## config.mk

```make
export PLATFORM = asap7
export DESIGN_NAME = latch_event_arbiter
export DESIGN_NICKNAME = d
export VERILOG_FILES = /design/src/rtl/latch_event_arbiter.sv
export SDC_FILE = /design/constraint.sdc
export NUM_CORES = 1
export LEC_CHECK = 0
export BUFFER_PORTS_ARGS = -buffer_cell BUFx2_ASAP7_75t_R
export CAP_MARGIN = 15
export CORE_UTILIZATION = 56
export CORNER = WC
export DETAILED_ROUTE_END_ITERATION = 6
export PLACE_DENSITY = 0.81
export SLEW_MARGIN = 5
export SYNTH_ARGS = -nofsm -noshare
export SYNTH_HDL_FRONTEND = slang
export SYNTH_SLANG_ARGS = --single-unit
```

## constraint.sdc

```tcl
# times in ps, capacitances in fF
create_clock -name clk -period 480 [get_ports clk]
set_clock_uncertainty 15 [all_clocks]
set_input_delay 48 -clock clk [delete_from_list [all_inputs] [get_ports clk]]
set_output_delay 48 -clock clk [all_outputs]
set_load 2 [all_outputs]
```

## src/rtl/latch_event_arbiter.sv

```systemverilog
// latch_event_arbiter: services a bank of N negedge event latches one event at
// a time. It owns the latch enable/clear lines, gathers latched edges into a
// pending vector and presents them round-robin over a valid/ack handshake.
// After each ack it clears the serviced latch and waits for it to settle.
// Optional build macro: LATCH_ACK_TIMEOUT_EN adds an ack timeout that forces
// the service to proceed and records the channel in timeout_err / lost.
module latch_event_arbiter #(
    parameter int N          = 4,
    parameter int IDW        = 2,
    parameter int CLR_CYCLES = 2,
    parameter int SETTLE_MAX = 8,
    parameter int TIMEOUT    = 1024
) (
    input  logic           clk,
    input  logic           rst,
    input  logic [N-1:0]   en_mask,
    output logic [N-1:0]   latch_enable,
    output logic [N-1:0]   latch_clear,
    input  logic [N-1:0]   latch_sync,
    input  logic [N-1:0]   latch_edge,
    output logic [N-1:0]   pending,
    output logic           evt_valid,
    output logic [IDW-1:0] evt_id,
    input  logic           evt_ack,
    output logic           busy,
    output logic           settle_err,
`ifdef LATCH_ACK_TIMEOUT_EN
    output logic           timeout_err,
    output logic [N-1:0]   lost,
`endif
    input  logic           err_clr
);

    // Reject parameter sets that cannot address every channel.
    if ((2 ** IDW) < N || N < 1 || CLR_CYCLES < 1 || SETTLE_MAX < 1 || TIMEOUT < 1) begin : g_bad_params
        $error("latch_event_arbiter: illegal parameter combination");
    end

    localparam int CW = (CLR_CYCLES > 1) ? $clog2(CLR_CYCLES) : 1;
    localparam int SW = (SETTLE_MAX > 1) ? $clog2(SETTLE_MAX) : 1;

    typedef enum logic [1:0] {IDLE, PRESENT, CLEAR, SETTLE} state_t;

    state_t         state_q, state_d;
    logic [IDW-1:0] ptr_q, ptr_d;
    logic [IDW-1:0] evt_id_q, evt_id_d;
    logic           evt_valid_q, evt_valid_d;
    logic [N-1:0]   pending_q, pending_d;
    logic [N-1:0]   latch_enable_q, latch_enable_d;
    logic [N-1:0]   latch_clear_q, latch_clear_d;
    logic [CW-1:0]  clr_cnt_q, clr_cnt_d;
    logic [SW-1:0]  settle_cnt_q, settle_cnt_d;
    logic           settle_err_q, settle_err_d;

    logic           found;
    logic [IDW-1:0] cand;
    logic           ack_take;
    logic           settle_set;
    logic [N-1:0]   pend_clr;
    logic [N-1:0]   clr_sel;

`ifdef LATCH_ACK_TIMEOUT_EN
    logic [15:0]    to_cnt_q, to_cnt_d;
    logic           timeout_err_q, timeout_err_d;
    logic [N-1:0]   lost_q, lost_d;
    logic           to_fire;
    logic [N-1:0]   lost_set;
`endif

    // Next-state logic: arbitration, handshake, clear sequencing and settle wait.
    always_comb begin
        // NOTE: every variable gets a default first so no path infers a latch.
        state_d      = state_q;
        ptr_d        = ptr_q;
        evt_id_d     = evt_id_q;
        evt_valid_d  = evt_valid_q;
        clr_cnt_d    = clr_cnt_q;
        settle_cnt_d = settle_cnt_q;
        settle_set   = 1'b0;
        pend_clr     = '0;
        clr_sel      = '0;
        found        = 1'b0;
        cand         = '0;
        ack_take     = evt_valid_q & evt_ack;
`ifdef LATCH_ACK_TIMEOUT_EN
        to_fire  = (state_q == PRESENT) & ~ack_take & en_mask[evt_id_q]
                   & (to_cnt_q == 16'(TIMEOUT - 1));
        lost_set = '0;
        to_cnt_d = (state_q == PRESENT) ? to_cnt_q + 16'd1 : 16'd0;
`endif

        case (state_q)
            IDLE: begin
                evt_valid_d = 1'b0;
                // Round-robin: search upward from ptr+1 with wrap-around.
                for (int k = 1; k <= N; k++) begin
                    cand = IDW'((int'(ptr_q) + k) % N);
                    if (!found && pending_q[cand]) begin
                        found    = 1'b1;
                        evt_id_d = cand;
                    end
                end
                if (found) begin
                    ptr_d   = evt_id_d;
                    state_d = PRESENT;
                end
            end
            PRESENT: begin
                evt_valid_d = 1'b1;
                if (!en_mask[evt_id_q]) begin
                    // Masking already clears the latch; skip straight to settle.
                    evt_valid_d  = 1'b0;
                    settle_cnt_d = '0;
                    state_d      = SETTLE;
                end else if (ack_take
`ifdef LATCH_ACK_TIMEOUT_EN
                             || to_fire
`endif
                            ) begin
                    evt_valid_d        = 1'b0;
                    pend_clr[evt_id_q] = 1'b1;
                    clr_cnt_d          = '0;
                    state_d            = CLEAR;
`ifdef LATCH_ACK_TIMEOUT_EN
                    lost_set[evt_id_q] = to_fire;
`endif
                end
            end
            CLEAR: begin
                if (clr_cnt_q == CW'(CLR_CYCLES - 1)) begin
                    settle_cnt_d = '0;
                    state_d      = SETTLE;
                end else begin
                    clr_cnt_d = clr_cnt_q + 1'b1;
                end
            end
            SETTLE: begin
                if (!latch_sync[evt_id_q] || latch_edge[evt_id_q]) begin
                    state_d = IDLE;
                end else if (settle_cnt_q == SW'(SETTLE_MAX - 1)) begin
                    settle_set = 1'b1;
                    state_d    = IDLE;
                end else begin
                    settle_cnt_d = settle_cnt_q + 1'b1;
                end
            end
            default: state_d = IDLE;
        endcase

        // Clear is asserted in step with the CLEAR state, and always while masked.
        if (state_d == CLEAR) clr_sel[evt_id_d] = 1'b1;
        latch_clear_d  = ~en_mask | clr_sel;
        latch_enable_d = en_mask;
        // A new edge beats the service clear; a masked channel never pends.
        pending_d      = ((pending_q & ~pend_clr) | (latch_edge & en_mask)) & en_mask;
        settle_err_d   = settle_set | (settle_err_q & ~err_clr);
`ifdef LATCH_ACK_TIMEOUT_EN
        timeout_err_d  = to_fire | (timeout_err_q & ~err_clr);
        lost_d         = lost_set | (lost_q & ~{N{err_clr}});
`endif
    end

    // State and output registers with synchronous reset.
    always_ff @(posedge clk) begin
        // NOTE: sequential state uses non-blocking assignments only.
        if (rst) begin
            state_q        <= IDLE;
            ptr_q          <= IDW'(N - 1);
            evt_id_q       <= '0;
            evt_valid_q    <= 1'b0;
            pending_q      <= '0;
            latch_enable_q <= '0;
            latch_clear_q  <= '1;
            clr_cnt_q      <= '0;
            settle_cnt_q   <= '0;
            settle_err_q   <= 1'b0;
`ifdef LATCH_ACK_TIMEOUT_EN
            to_cnt_q       <= '0;
            timeout_err_q  <= 1'b0;
            lost_q         <= '0;
`endif
        end else begin
            state_q        <= state_d;
            ptr_q          <= ptr_d;
            evt_id_q       <= evt_id_d;
            evt_valid_q    <= evt_valid_d;
            pending_q      <= pending_d;
            latch_enable_q <= latch_enable_d;
            latch_clear_q  <= latch_clear_d;
            clr_cnt_q      <= clr_cnt_d;
            settle_cnt_q   <= settle_cnt_d;
            settle_err_q   <= settle_err_d;
`ifdef LATCH_ACK_TIMEOUT_EN
            to_cnt_q       <= to_cnt_d;
            timeout_err_q  <= timeout_err_d;
            lost_q         <= lost_d;
`endif
        end
    end

    assign latch_enable = latch_enable_q;
    assign latch_clear  = latch_clear_q;
    assign pending      = pending_q;
    assign evt_valid    = evt_valid_q;
    assign evt_id       = evt_id_q;
    assign busy         = (state_q != IDLE);
    assign settle_err   = settle_err_q;
`ifdef LATCH_ACK_TIMEOUT_EN
    assign timeout_err  = timeout_err_q;
    assign lost         = lost_q;
`endif

endmodule
```

**Yosys cells after proc, flatten, opt, wreduce, memory -nomap -nowiden**

Index checks and enable logic that the tools add are counted.

- Register bits: 24
- Input bits: 16
- Output and inout port bits: 17

- $add $sub $neg: 6
- Magnitude comparators: 8
- Equal/unequal tests: 11
- Multiplexer cells: 57
- Bitwise gates (word level): 11
- Reduce and logical (&&, ||, !) cells: 18

Operator list:

| kind | number |
|---|---|
| $mux W1 | 25 |
| $mux W2 | 11 |
| $lt A2 B3 Y1 const B | 6 |
| $mux W4 | 4 |
| $bmux W1 S2 | 7 |
| $and A4 B4 Y4 | 3 |
| $mux W3 | 4 |
| $ne A2 B2 Y1 const B | 6 |
| $pmux W3 S3 | 1 |
| $not A4 Y4 | 2 |
| $or A4 B4 Y4 | 2 |
| $pmux W2 S4 | 1 |
| $eq A2 B2 Y1 const B | 3 |
| $reduce_bool A2 Y1 | 3 |
| $logic_and A1 B1 Y1 | 5 |
| $reduce_and A5 Y1 | 1 |
| $add A2 B1 Y2 const B | 2 |
| $add A2 B2 Y2 const B | 2 |
| $demux W1 S2 | 2 |
| $ge A2 B1 Y1 const B | 2 |
| $logic_not A1 Y1 | 4 |
| $pmux W1 S2 | 2 |
| $add A3 B1 Y3 const B | 1 |
| $eq A3 B3 Y1 const B | 1 |
| other kinds (10) | 11 |

**Depth between registers and ports, before layout**

Gate-level depths: netlist (run 1).

- Depth after elaboration: 23
- Gate-level depth with buffers: 8
- Mapped depth without buffers: 7

**Worst setup path after synthesis (run 1)**

Ideal clock, no wire load.

- Kind: reg2reg
- Start: register evt_id_q[0], in the netlist evt_id[0]
- End: register pending_q[1], in the netlist pending[1]
- Arrival time: 444.3 ps
- Slack: 12.8 ps
- Cell stages (with the launch flop): 8
- Clock period less this slack: 467.2 ps
- Cell sequence: DFFHQNx1 INVx4 OA211x2 AO211x2 OR2x6 OR4x1 OA211x2 BUFx6f

- Longest elaborated chain between the ends: 11

Ends and longest elaborated chain:

| what | RTL line | RTL |
|---|---|---|
| start, declared | 46 | `logic [IDW-1:0] evt_id_q, evt_id_d;` |
| start signal, assigned | 185 | `evt_id_q <= evt_id_d;` |
| $lt A2 B3 Y1 (not written as such) / $ge A2 B1 Y1 (equally long branches) | 121 | `pend_clr[evt_id_q] = 1'b1;` |
| $logic_and A1 B1 Y1 (not written as such) | 121 |  |
| $mux W1 (not written as such) | 121 |  |
| $demux W1 S2 | 121 |  |
| $mux W4 | 115 | `end else if (ack_take` |
| $mux W4 (*) | 110 | `if (!en_mask[evt_id_q]) begin` |
| $mux W4 (*) | 92 | `case (state_q)` |
| $not A4 Y4 (*) | 155 | `pending_d = ((pending_q & ~pend_clr) \| (latch_edge & en_mask)) & en_mask;` |
| $and A4 B4 Y4 (*) | 155 |  |
| $or A4 B4 Y4 (*) | 155 |  |
| $and A4 B4 Y4 (*) | 155 |  |
| end signal, assigned | 187 | `pending_q <= pending_d;` |
| end, declared | 48 | `logic [N-1:0] pending_q, pending_d;` |

Mark *: on every way between the ends. The rest lies on a longest branch, timed or not. The select of a mux whose other input is x is not followed.
A chain may end at the register's enable or synchronous reset.

**Final worst setup path (run 1)**

- Start: register pending_q[3], in the netlist pending[3]
- End: register latch_clear_q[3], in the netlist latch_clear[3]

- Longest elaborated chain between the ends: 22

Ends and longest elaborated chain:

| what | RTL line | RTL |
|---|---|---|
| $bmux W1 S2 | 98 | `if (!found && pending_q[cand]) begin` |
| $mux W1 (not written as such) | 98 |  |
| $mux W1 | 98 |  |
| $mux W1 | 92 |  |
| $logic_not A1 Y1 | 98 |  |
| $logic_and A1 B1 Y1 | 98 |  |
| $mux W1 | 98 |  |
| $mux W1 | 92 |  |
| [... 6 more ...] | -- |  |
| $mux W2 | 98 |  |
| $mux W2 | 92 |  |
| $lt A2 B3 Y1 (not written as such) / $ge A2 B1 Y1 (equally long branches) | 151 | `if (state_d == CLEAR) clr_sel[evt_id_d] = 1'b1;` |
| $logic_and A1 B1 Y1 (not written as such) | 151 |  |
| $mux W1 (not written as such) | 151 |  |
| $demux W1 S2 | 151 |  |
| $mux W4 (*) | 151 |  |
| $or A4 B4 Y4 (*) | 152 | `latch_clear_d = ~en_mask \| clr_sel;` |
| end signal, assigned | 189 | `latch_clear_q <= latch_clear_d;` |
| end, declared | 50 | `logic [N-1:0] latch_clear_q, latch_clear_d;` |

Marks and branches as above.

==> results of run 1 <==
==> cells by family after synthesis <==
| kind of cell | after synthesis |
|---|---|
| compound gates | 60 |
| xor+xnor | 1 |
| buf+inv | 47 |
| flops | 24 |
| simple gates | 69 |
==> through the flow <==
stage | cell area [sq um] | util, % | power (mW) | instances
after global placement | 26.9 | 67.4 | 0.130 | 280
after CTS | 27.6 | 69.3 | 0.150 | 290
after global routing | 27.9 | 69.8 | 0.156 | 293
after detailed placement | 26.9 | 67.4 | 0.130 | 280
final | 27.9 | 69.8 | 0.150 | 293
after floorplan | 23.5 | - | 0.118 | 201
==> synthesized netlist by cell type, types with 3 or more instances <==
master	count
BUFx2	6
AO32x1	3
AND3x1	9
AO21x1	16
OAI21x1	4
OA22x2	3
NOR2x1	8
DFFHQNx1	24
BUFx6f	4
INVx1	33
OR4x1	5
AOI21x1	5
OR3x1	12
NAND2x1	8
OA211x2	7
AO22x1	3
OR2x2	4
AND2x2	17
OA21x2	10
==> cell usage in the layout (no fill, tap or decap), types with 2 or more instances in the layout <==
cell	netlist	layout
AO22x1	3	3
AO21x1	16	16
AND4x1	2	2
NAND2x1	8	8
AND2x2	17	17
INVx3	1	2
AO221x1	2	2
AND3x1	9	9
OA211x2	7	7
AO211x2	2	2
OR3x1	12	12
INVx1	33	33
BUFx2	6	56
OR2x2	4	4
OAI21x1	4	4
AO32x1	3	3
DFFHQNx1	24	24
OR4x1	5	5
OA22x2	3	3
NOR2x1	8	8
OA21x2	10	10
AOI21x1	5	5
==> layout make-up <==
class                           instances  area, sq um
Multi-Input combinational cell        130         13.7
Fill cell                             224         12.0
Sequential cell                        24         7.00
Timing Repair Buffer                   53         3.86
Inverter                               36         1.66
Tap cell                               46         1.34
Clock buffer                            3        0.219
Clock inverter                          1       0.0729
==> how the worst min path moves through the flow <==
| stage | endpoint | slack, ps | cells past startpoint |
|---|---|---|---|
| after global routing | pending[1] | 0.2 | 2 |
| final | pending[1] | 6 | 2 |
| after detailed placement | settle_cnt_q[0] | 64 | 2 |
| after CTS | pending[0] | 2 | 2 |
| after global placement | settle_cnt_q[0] | 65 | 2 |
| after floorplan | settle_cnt_q[0] | 24 | 1 |
==> sequential cells by signal, summed over array words and instances (netlist names) <==
name          cells
settle_cnt_q      3
clr_cnt_q         1
settle_err        1
state_q           2
pending           4
evt_id            2
latch_enable      4
evt_valid         1
ptr_q             2
latch_clear       4
==> power by group <==
| group | total, mW | internal [mW] | switching [mW] |
|---|---|---|---|
| logic | 0.0727 | 0.0341 | 0.0384 |
| registers | 0.0574 | 0.0532 | 0.00421 |
| clock network | 0.0202 | 0.00584 | 0.0143 |
| total | 0.150 | 0.0931 | 0.0569 |
==> routing by layer <==
| metal | global-route usage [%] | part of all wire, % |
|---|---|---|
| M4 | 2.92 | 12 |
| M5 | 1.88 | 2.5 |
| M2 | 20.2 | 39 |
| M3 | 16.6 | 46 |
| M6 | 0 | 0 |
| M7 | 0 | 0 |
==> critical path, cell delays in order (launching register included) <==
cell and delay (ps):
DFFHQNx1 139, INVx1 58, AO21x1 46, OA22x2 37, AO32x1 57, AOI22x1 33
AO21x1 33
==> summary.txt, run 1 <==
Status
  – Outcome: finished clean

Routing
  – M4 Routed Length: 56 microns
  – Post-route DRC: 0
  – WL per Instance: 1.63 microns
  – Drt via density: between 6 and 7
  – Drt first pass iters: 2
  – DRT Wirelength: roughly 480 microns
  – Routed Antenna Nets: 0
  – Via count: ~1900
  – WL M2: ~190 microns
  – M3 WL: around 220 microns
  – 1st-iter DRT viols: 45

Timing
  – Unrepaired setup endpoints after global routing: no
  – Fmax: between 2 and 2.5 GHz
  – Slew margin rel.: between 50% and 60%
  – Post-route minimum period: 440 ps
  – Period utilization: roughly 92%
  – Final worst-path setup slack: 39.6 ps
  – Fin. Hold Viols: 0
  – Setup violators final: 0
  – Final Max Tran Viols: 0
  – Hold slack: 5.78 ps
  – Slew @ Worst Pin: roughly 140 ps
  – Total negative slack: 0 ps

Critical path
  – FF-to-FF Start: pending[3]
  – CP required: 519 ps
  – Crit path kind: register to register
  – Worst setup path start: pending[3]
  – Worst Setup EP: latch_clear[3]
  – FF-to-FF path depth: 6
  – CP Capture Type: register
  – FF-to-FF setup slack: 40 ps
  – Critical path launch point type: register
  – Critical Path AT: roughly 480 ps
  – RR Endpoint: latch_clear[3]
  – Crit Path Max Fanout: 11

Synth
  – Sequential area share after synthesis: 29.8%
  – Unique masters post-synth: 36
  – Mapped Area: ~23 sq um
  – Post-Syn Nets: 217
  – Biggest area consumer among synthesized cells: DFFHQNx1
  – Largest family of logic cells by synthesized area: compound AO/OA/AOI/OAI gates
  – Yosys reg bits: 24
  – XOR/XNOR Fraction of Synth Area: less than 1%
  – Mapped Cells: 201
  – Simple-Gate Fraction of Synth Area: between 20% and 30%
  – Top-area cell type share of the netlist area: 29.8%
  – Adder-cell share of the synthesized area: 0%
  – Most used DFF post-synth: DFFHQNx1
  – Synth async-reset ratio: 0%
  – Compound-cell area share of the yosys netlist: approximately 30%
  – Syn Area/Cell: around 0.12 sq um
  – Yosys Warn Count: 1
  – Dominant cells by area after synthesis: DFFHQNx1 (30%), AND2x2 (6.3%), INVx1 (6.1%), AO21x1 (6.0%), OR3x1 (4.5%)

GRT
  – Total GRT Usage: approximately 8.5%
  – Vias in the first global route: roughly 1800
  – Largest net degree at the start of global routing: 15
  – GRT overflow: 0
  – Global-route wire length before repair: 784 microns

Power
  – PwrDens: around 5400 nW/um^2
  – Max IR drop VDD: around 2400 uV
  – Leakage power: 337 nW

Worst hold path
  – Hold Crit Start: latch_edge[1]
  – HP Class: input port to register

Clocking
  – CTS tree: done
  – CTS Buffer Depth: 2
  – Clock transition at path regs: approximately 65 ps
  – TritonCTS Buffers: 3
  – CTS root buf: BUFx2
  – Clk Latency, worst-skew pair: around 73 ps
  – # hold bufs at CTS: 6
  – Number of gates resized after cts: 0
  – Setup Buffers After CTS: 0
  – Clk sinks: 24
  – Htree depth: 1

Cells and area
  – Nets: 264
  – Share of cells above drive strength 1: 43.3%
  – Antenna Cells: 0
  – P&R area growth vs syn: 18.7%

Placed design
  – Port bufs: 32
  – Hpwl dp: approximately 360 microns
  – GPL Wtd Cong: ~0.52
  – Pre-CTS setup slack: approximately 52 ps

Floorplan
  – Die width: around 8.5 microns
  – Initial core utilization: 58.8%
  – Die footprint: around 70 sq um
  – IO Pins: 33
  – Die Ht: ~8.5 microns
  – # rows: 23
  – Core area: about 40 sq um

Run
  – Max Cap Viol: 0
Note: power is estimated with default switching activity, not from simulation.
==> inputs of run 2 (changes only) <==
Settings changed: PLACE_DENSITY 0.81 to 0.88.
==> summary.txt, run 2 (synthesis results as in run 1) <==
Placed design
  – Hpwl dp: 382 microns (was 365 microns)
  – Pre-CTS setup slack: 52.9 ps (was 52.0 ps)
  – GPL Wtd Cong: 0.512 (was 0.520)
  – Placed insts: 281 (was 280)
  – Port bufs: 32 (unchanged)
  – Dpl cell area: 27.1 sq um (was 26.9 sq um)

Clocking
  – Clock transition at path regs: 65 ps (about the same)
  – Clk sinks: 24 (unchanged)
  – CTS root buf: BUFx2 (unchanged)
  – Clk Latency, worst-skew pair: 74 ps (was 73 ps)
  – CTS tree: done (unchanged)
  – Htree depth: 1 (unchanged)
  – Number of gates resized after cts: 0 (unchanged)
  – Setup Buffers After CTS: 0 (unchanged)
  – CTS Buffer Depth: 2 (unchanged)
  – TritonCTS Buffers: 3 (unchanged)

Cells and area
  – Commonest non-fill, non-tap cell in the layout: BUFx2 (unchanged)
  – Final Non-Filler Cells: 296 (was 293)
  – Design Area, Final: 28.2 sq um (was 27.9 sq um)
  – Share of cells above drive strength 1: 44.0% (was 43.3%)
  – P&R area growth vs syn: 19.9% (was 18.7%)
  – # fillers: 221 (was 224)
  – Commonest cells after routing, fill and taps aside: BUFx2 (58), INVx1 (33), DFFHQNx1 (24), AND2x2 (17), AO21x1 (16) (was BUFx2 (56), INVx1 (33), DFFHQNx1 (24), AND2x2 (17), AO21x1 (16))
  – Antenna Cells: 0 (unchanged)
  – Nets: 267 (was 264)

Floorplan
  – IO Pins: 33 (unchanged)
  – Initial core utilization: 58.8% (unchanged)
  – Core area: 39.9 sq um (unchanged)
  – # rows: 23 (unchanged)
  – Die Ht: 8.47 microns (unchanged)
  – Die width: 8.47 microns (unchanged)
  – Die footprint: 71.8 sq um (unchanged)

Power
  – Switching part of the total power: 37.9% (about the same)
  – Sequential share of power: 38.0% (was 38.2%)
  – PwrDens: 5400 nW/um^2 (was 5390 nW/um^2)
  – Combinational power share: 48.7% (was 48.4%)
  – Clock power frac: 13.3% (was 13.4%)
  – P_sw: 0.0577 mW (was 0.0569 mW)
  – P_int: 0.0940 mW (was 0.0931 mW)
  – Max IR drop VDD: 1980 uV (was 2360 uV)
  – Leakage power: 344 nW (was 337 nW)

Routing
  – Drt first pass iters: 3 (was 2)
  – DR top layer: M5 (unchanged)
  – WL M2: 171 microns (was 188 microns)
  – 1st-iter DRT viols: 44 (was 45)
  – Routed Antenna Nets: 0 (unchanged)
  – Post-route DRC: 0 (unchanged)
  – Drt via density: 6.62 (about the same)
  – DRT Wirelength: 488 microns (was 479 microns)
  – M3 WL: 247 microns (was 220 microns)
  – M4 Routed Length: 56 microns (unchanged)
  – WL per Instance: 1.65 microns (was 1.63 microns)
  – Via count: 1959 (was 1939)

Critical path
  – Crit path kind: register to register (unchanged)
  – FF-to-FF path depth: 6 (unchanged)
  – Slowest-stage cell, CP: DFFHQNx1 (unchanged)
  – Buf/Inv on CP: 1 (unchanged)
  – Critical path launch point type: register (unchanged)
  – CP required: 520 ps (was 519 ps)
  – Crit Path Max Fanout: 9 (was 11)
  – Critical path's largest stage delay: 120 ps (was 139 ps)
  – CP Capture Type: register (unchanged)
  – Top delay family on crit path: compound AO/OA/AOI/OAI gates (unchanged)
  – Critical Path Stages: 6 (unchanged)
  – Critical Path AT: 485 ps (was 479 ps)
  – CP Cell Sequence: INVx1 > AO22x1 > AO221x1 > AND3x1 > AND2x2 > AO21x1 (was INVx1 > AO21x1 > OA22x2 > AO32x1 > AOI22x1 > AO21x1)

Timing
  – Total negative slack: 0 ps (unchanged)
  – Post-route minimum period: 445 ps (was 440 ps)
  – Slew @ Worst Pin: 144 ps (was 136 ps)
  – Hold slack: 7.73 ps (was 5.78 ps)
  – Fmax: 2.25 GHz (was 2.27 GHz)
  – Setup violators final: 0 (unchanged)
  – Slew margin rel.: 54.9% (was 57.6%)
  – Final Max Tran Viols: 0 (unchanged)
  – Unrepaired setup endpoints after global routing: no (unchanged)
  – Final worst-path setup slack: 34.9 ps (was 39.6 ps)
  – Fin. Hold Viols: 0 (unchanged)
  – Period utilization: 92.7% (was 91.7%)

GRT
  – Total GRT Usage: 8.86% (was 8.54%)
  – Vias in the first global route: 1811 (was 1777)
  – GRT overflow: 0 (unchanged)
  – Global-route wire length before repair: 794 microns (was 784 microns)
  – Largest net degree at the start of global routing: 15 (unchanged)

Worst hold path
  – HP Class: input port to register (unchanged)
  – Hold path cells: 4 (was 2)

Status
  – Outcome: finished clean (unchanged)

Run
  – Max Cap Viol: 0 (unchanged)
-- run 2: changes by cell type in the layout (fill, tap and decap cells not counted) --
cell    before  now
BUFx6f       0    1
BUFx2       56   58
-- run 2: power by group through the flow --
| stage | logic [mW] | registers, mW | clock network, mW |
|---|---|---|---|
| 4_1_cts | 0.0731 | 0.0577 | 0.0206 |
| 2_1_floorplan | 0.0592 | 0.0585 | 0 |
| 3_3_place_gp | 0.0715 | 0.0595 | 0 |
| 3_5_place_dp | 0.0720 | 0.0596 | 0 |
| 5_1_grt | 0.0772 | 0.0581 | 0.0221 |
| 6_report | 0.0740 | 0.0578 | 0.0202 |
-- run 2: path summary, 6_finish.rpt --
path	startpoint	to	slack [ps]
worst max-delay path	pending[0]	latch_clear[2]	35
worst min-delay path	err_clr	settle_err	8
worst max register to register	pending[0]	latch_clear[2]	35
worst min register to register	settle_cnt_q[1]	settle_cnt_q[1]	81
-- run 2: metal layers --
metal / vias up / track usage, %
M7: - / 0
M6: 0 / 0
M5: 0 / 2.56
M4: 21 / 2.44
M3: 152 / 18.2
M2: 1003 / 19.7
M1: 783 / -
-- run 2: worst min-delay path, stage by stage --
cell	delay, ps
BUFx2	19
INVx1	8
AO32x1	26
AND2x2	28
-- run 2: through the flow --
stage	total power [mW]	util [%]
3_5_place_dp	0.132	67.8
3_3_place_gp	0.131	67.8
6_report	0.152	70.6
5_1_grt	0.157	70.6
2_1_floorplan	0.118	-
4_1_cts	0.151	69.8
-- run 2: area by class of cell --
class / instances / area, sq um / area share [%]
clock buffer: 3 / 0.219 / 0.777
clock inverter: 1 / 0.0729 / 0.259
inverter: 36 / 1.66 / 5.90
multi-input combinational: 130 / 13.7 / 48.7
sequential: 24 / 7.00 / 24.9
tap: 46 / 1.34 / 4.76
timing repair buffer: 56 / 4.16 / 14.8
-- run 2: what timing repair did --
action,CTS,global route
endpoints found under the hold margin,8,4
endpoints found under the setup margin,0,0
hold buffers,7,4
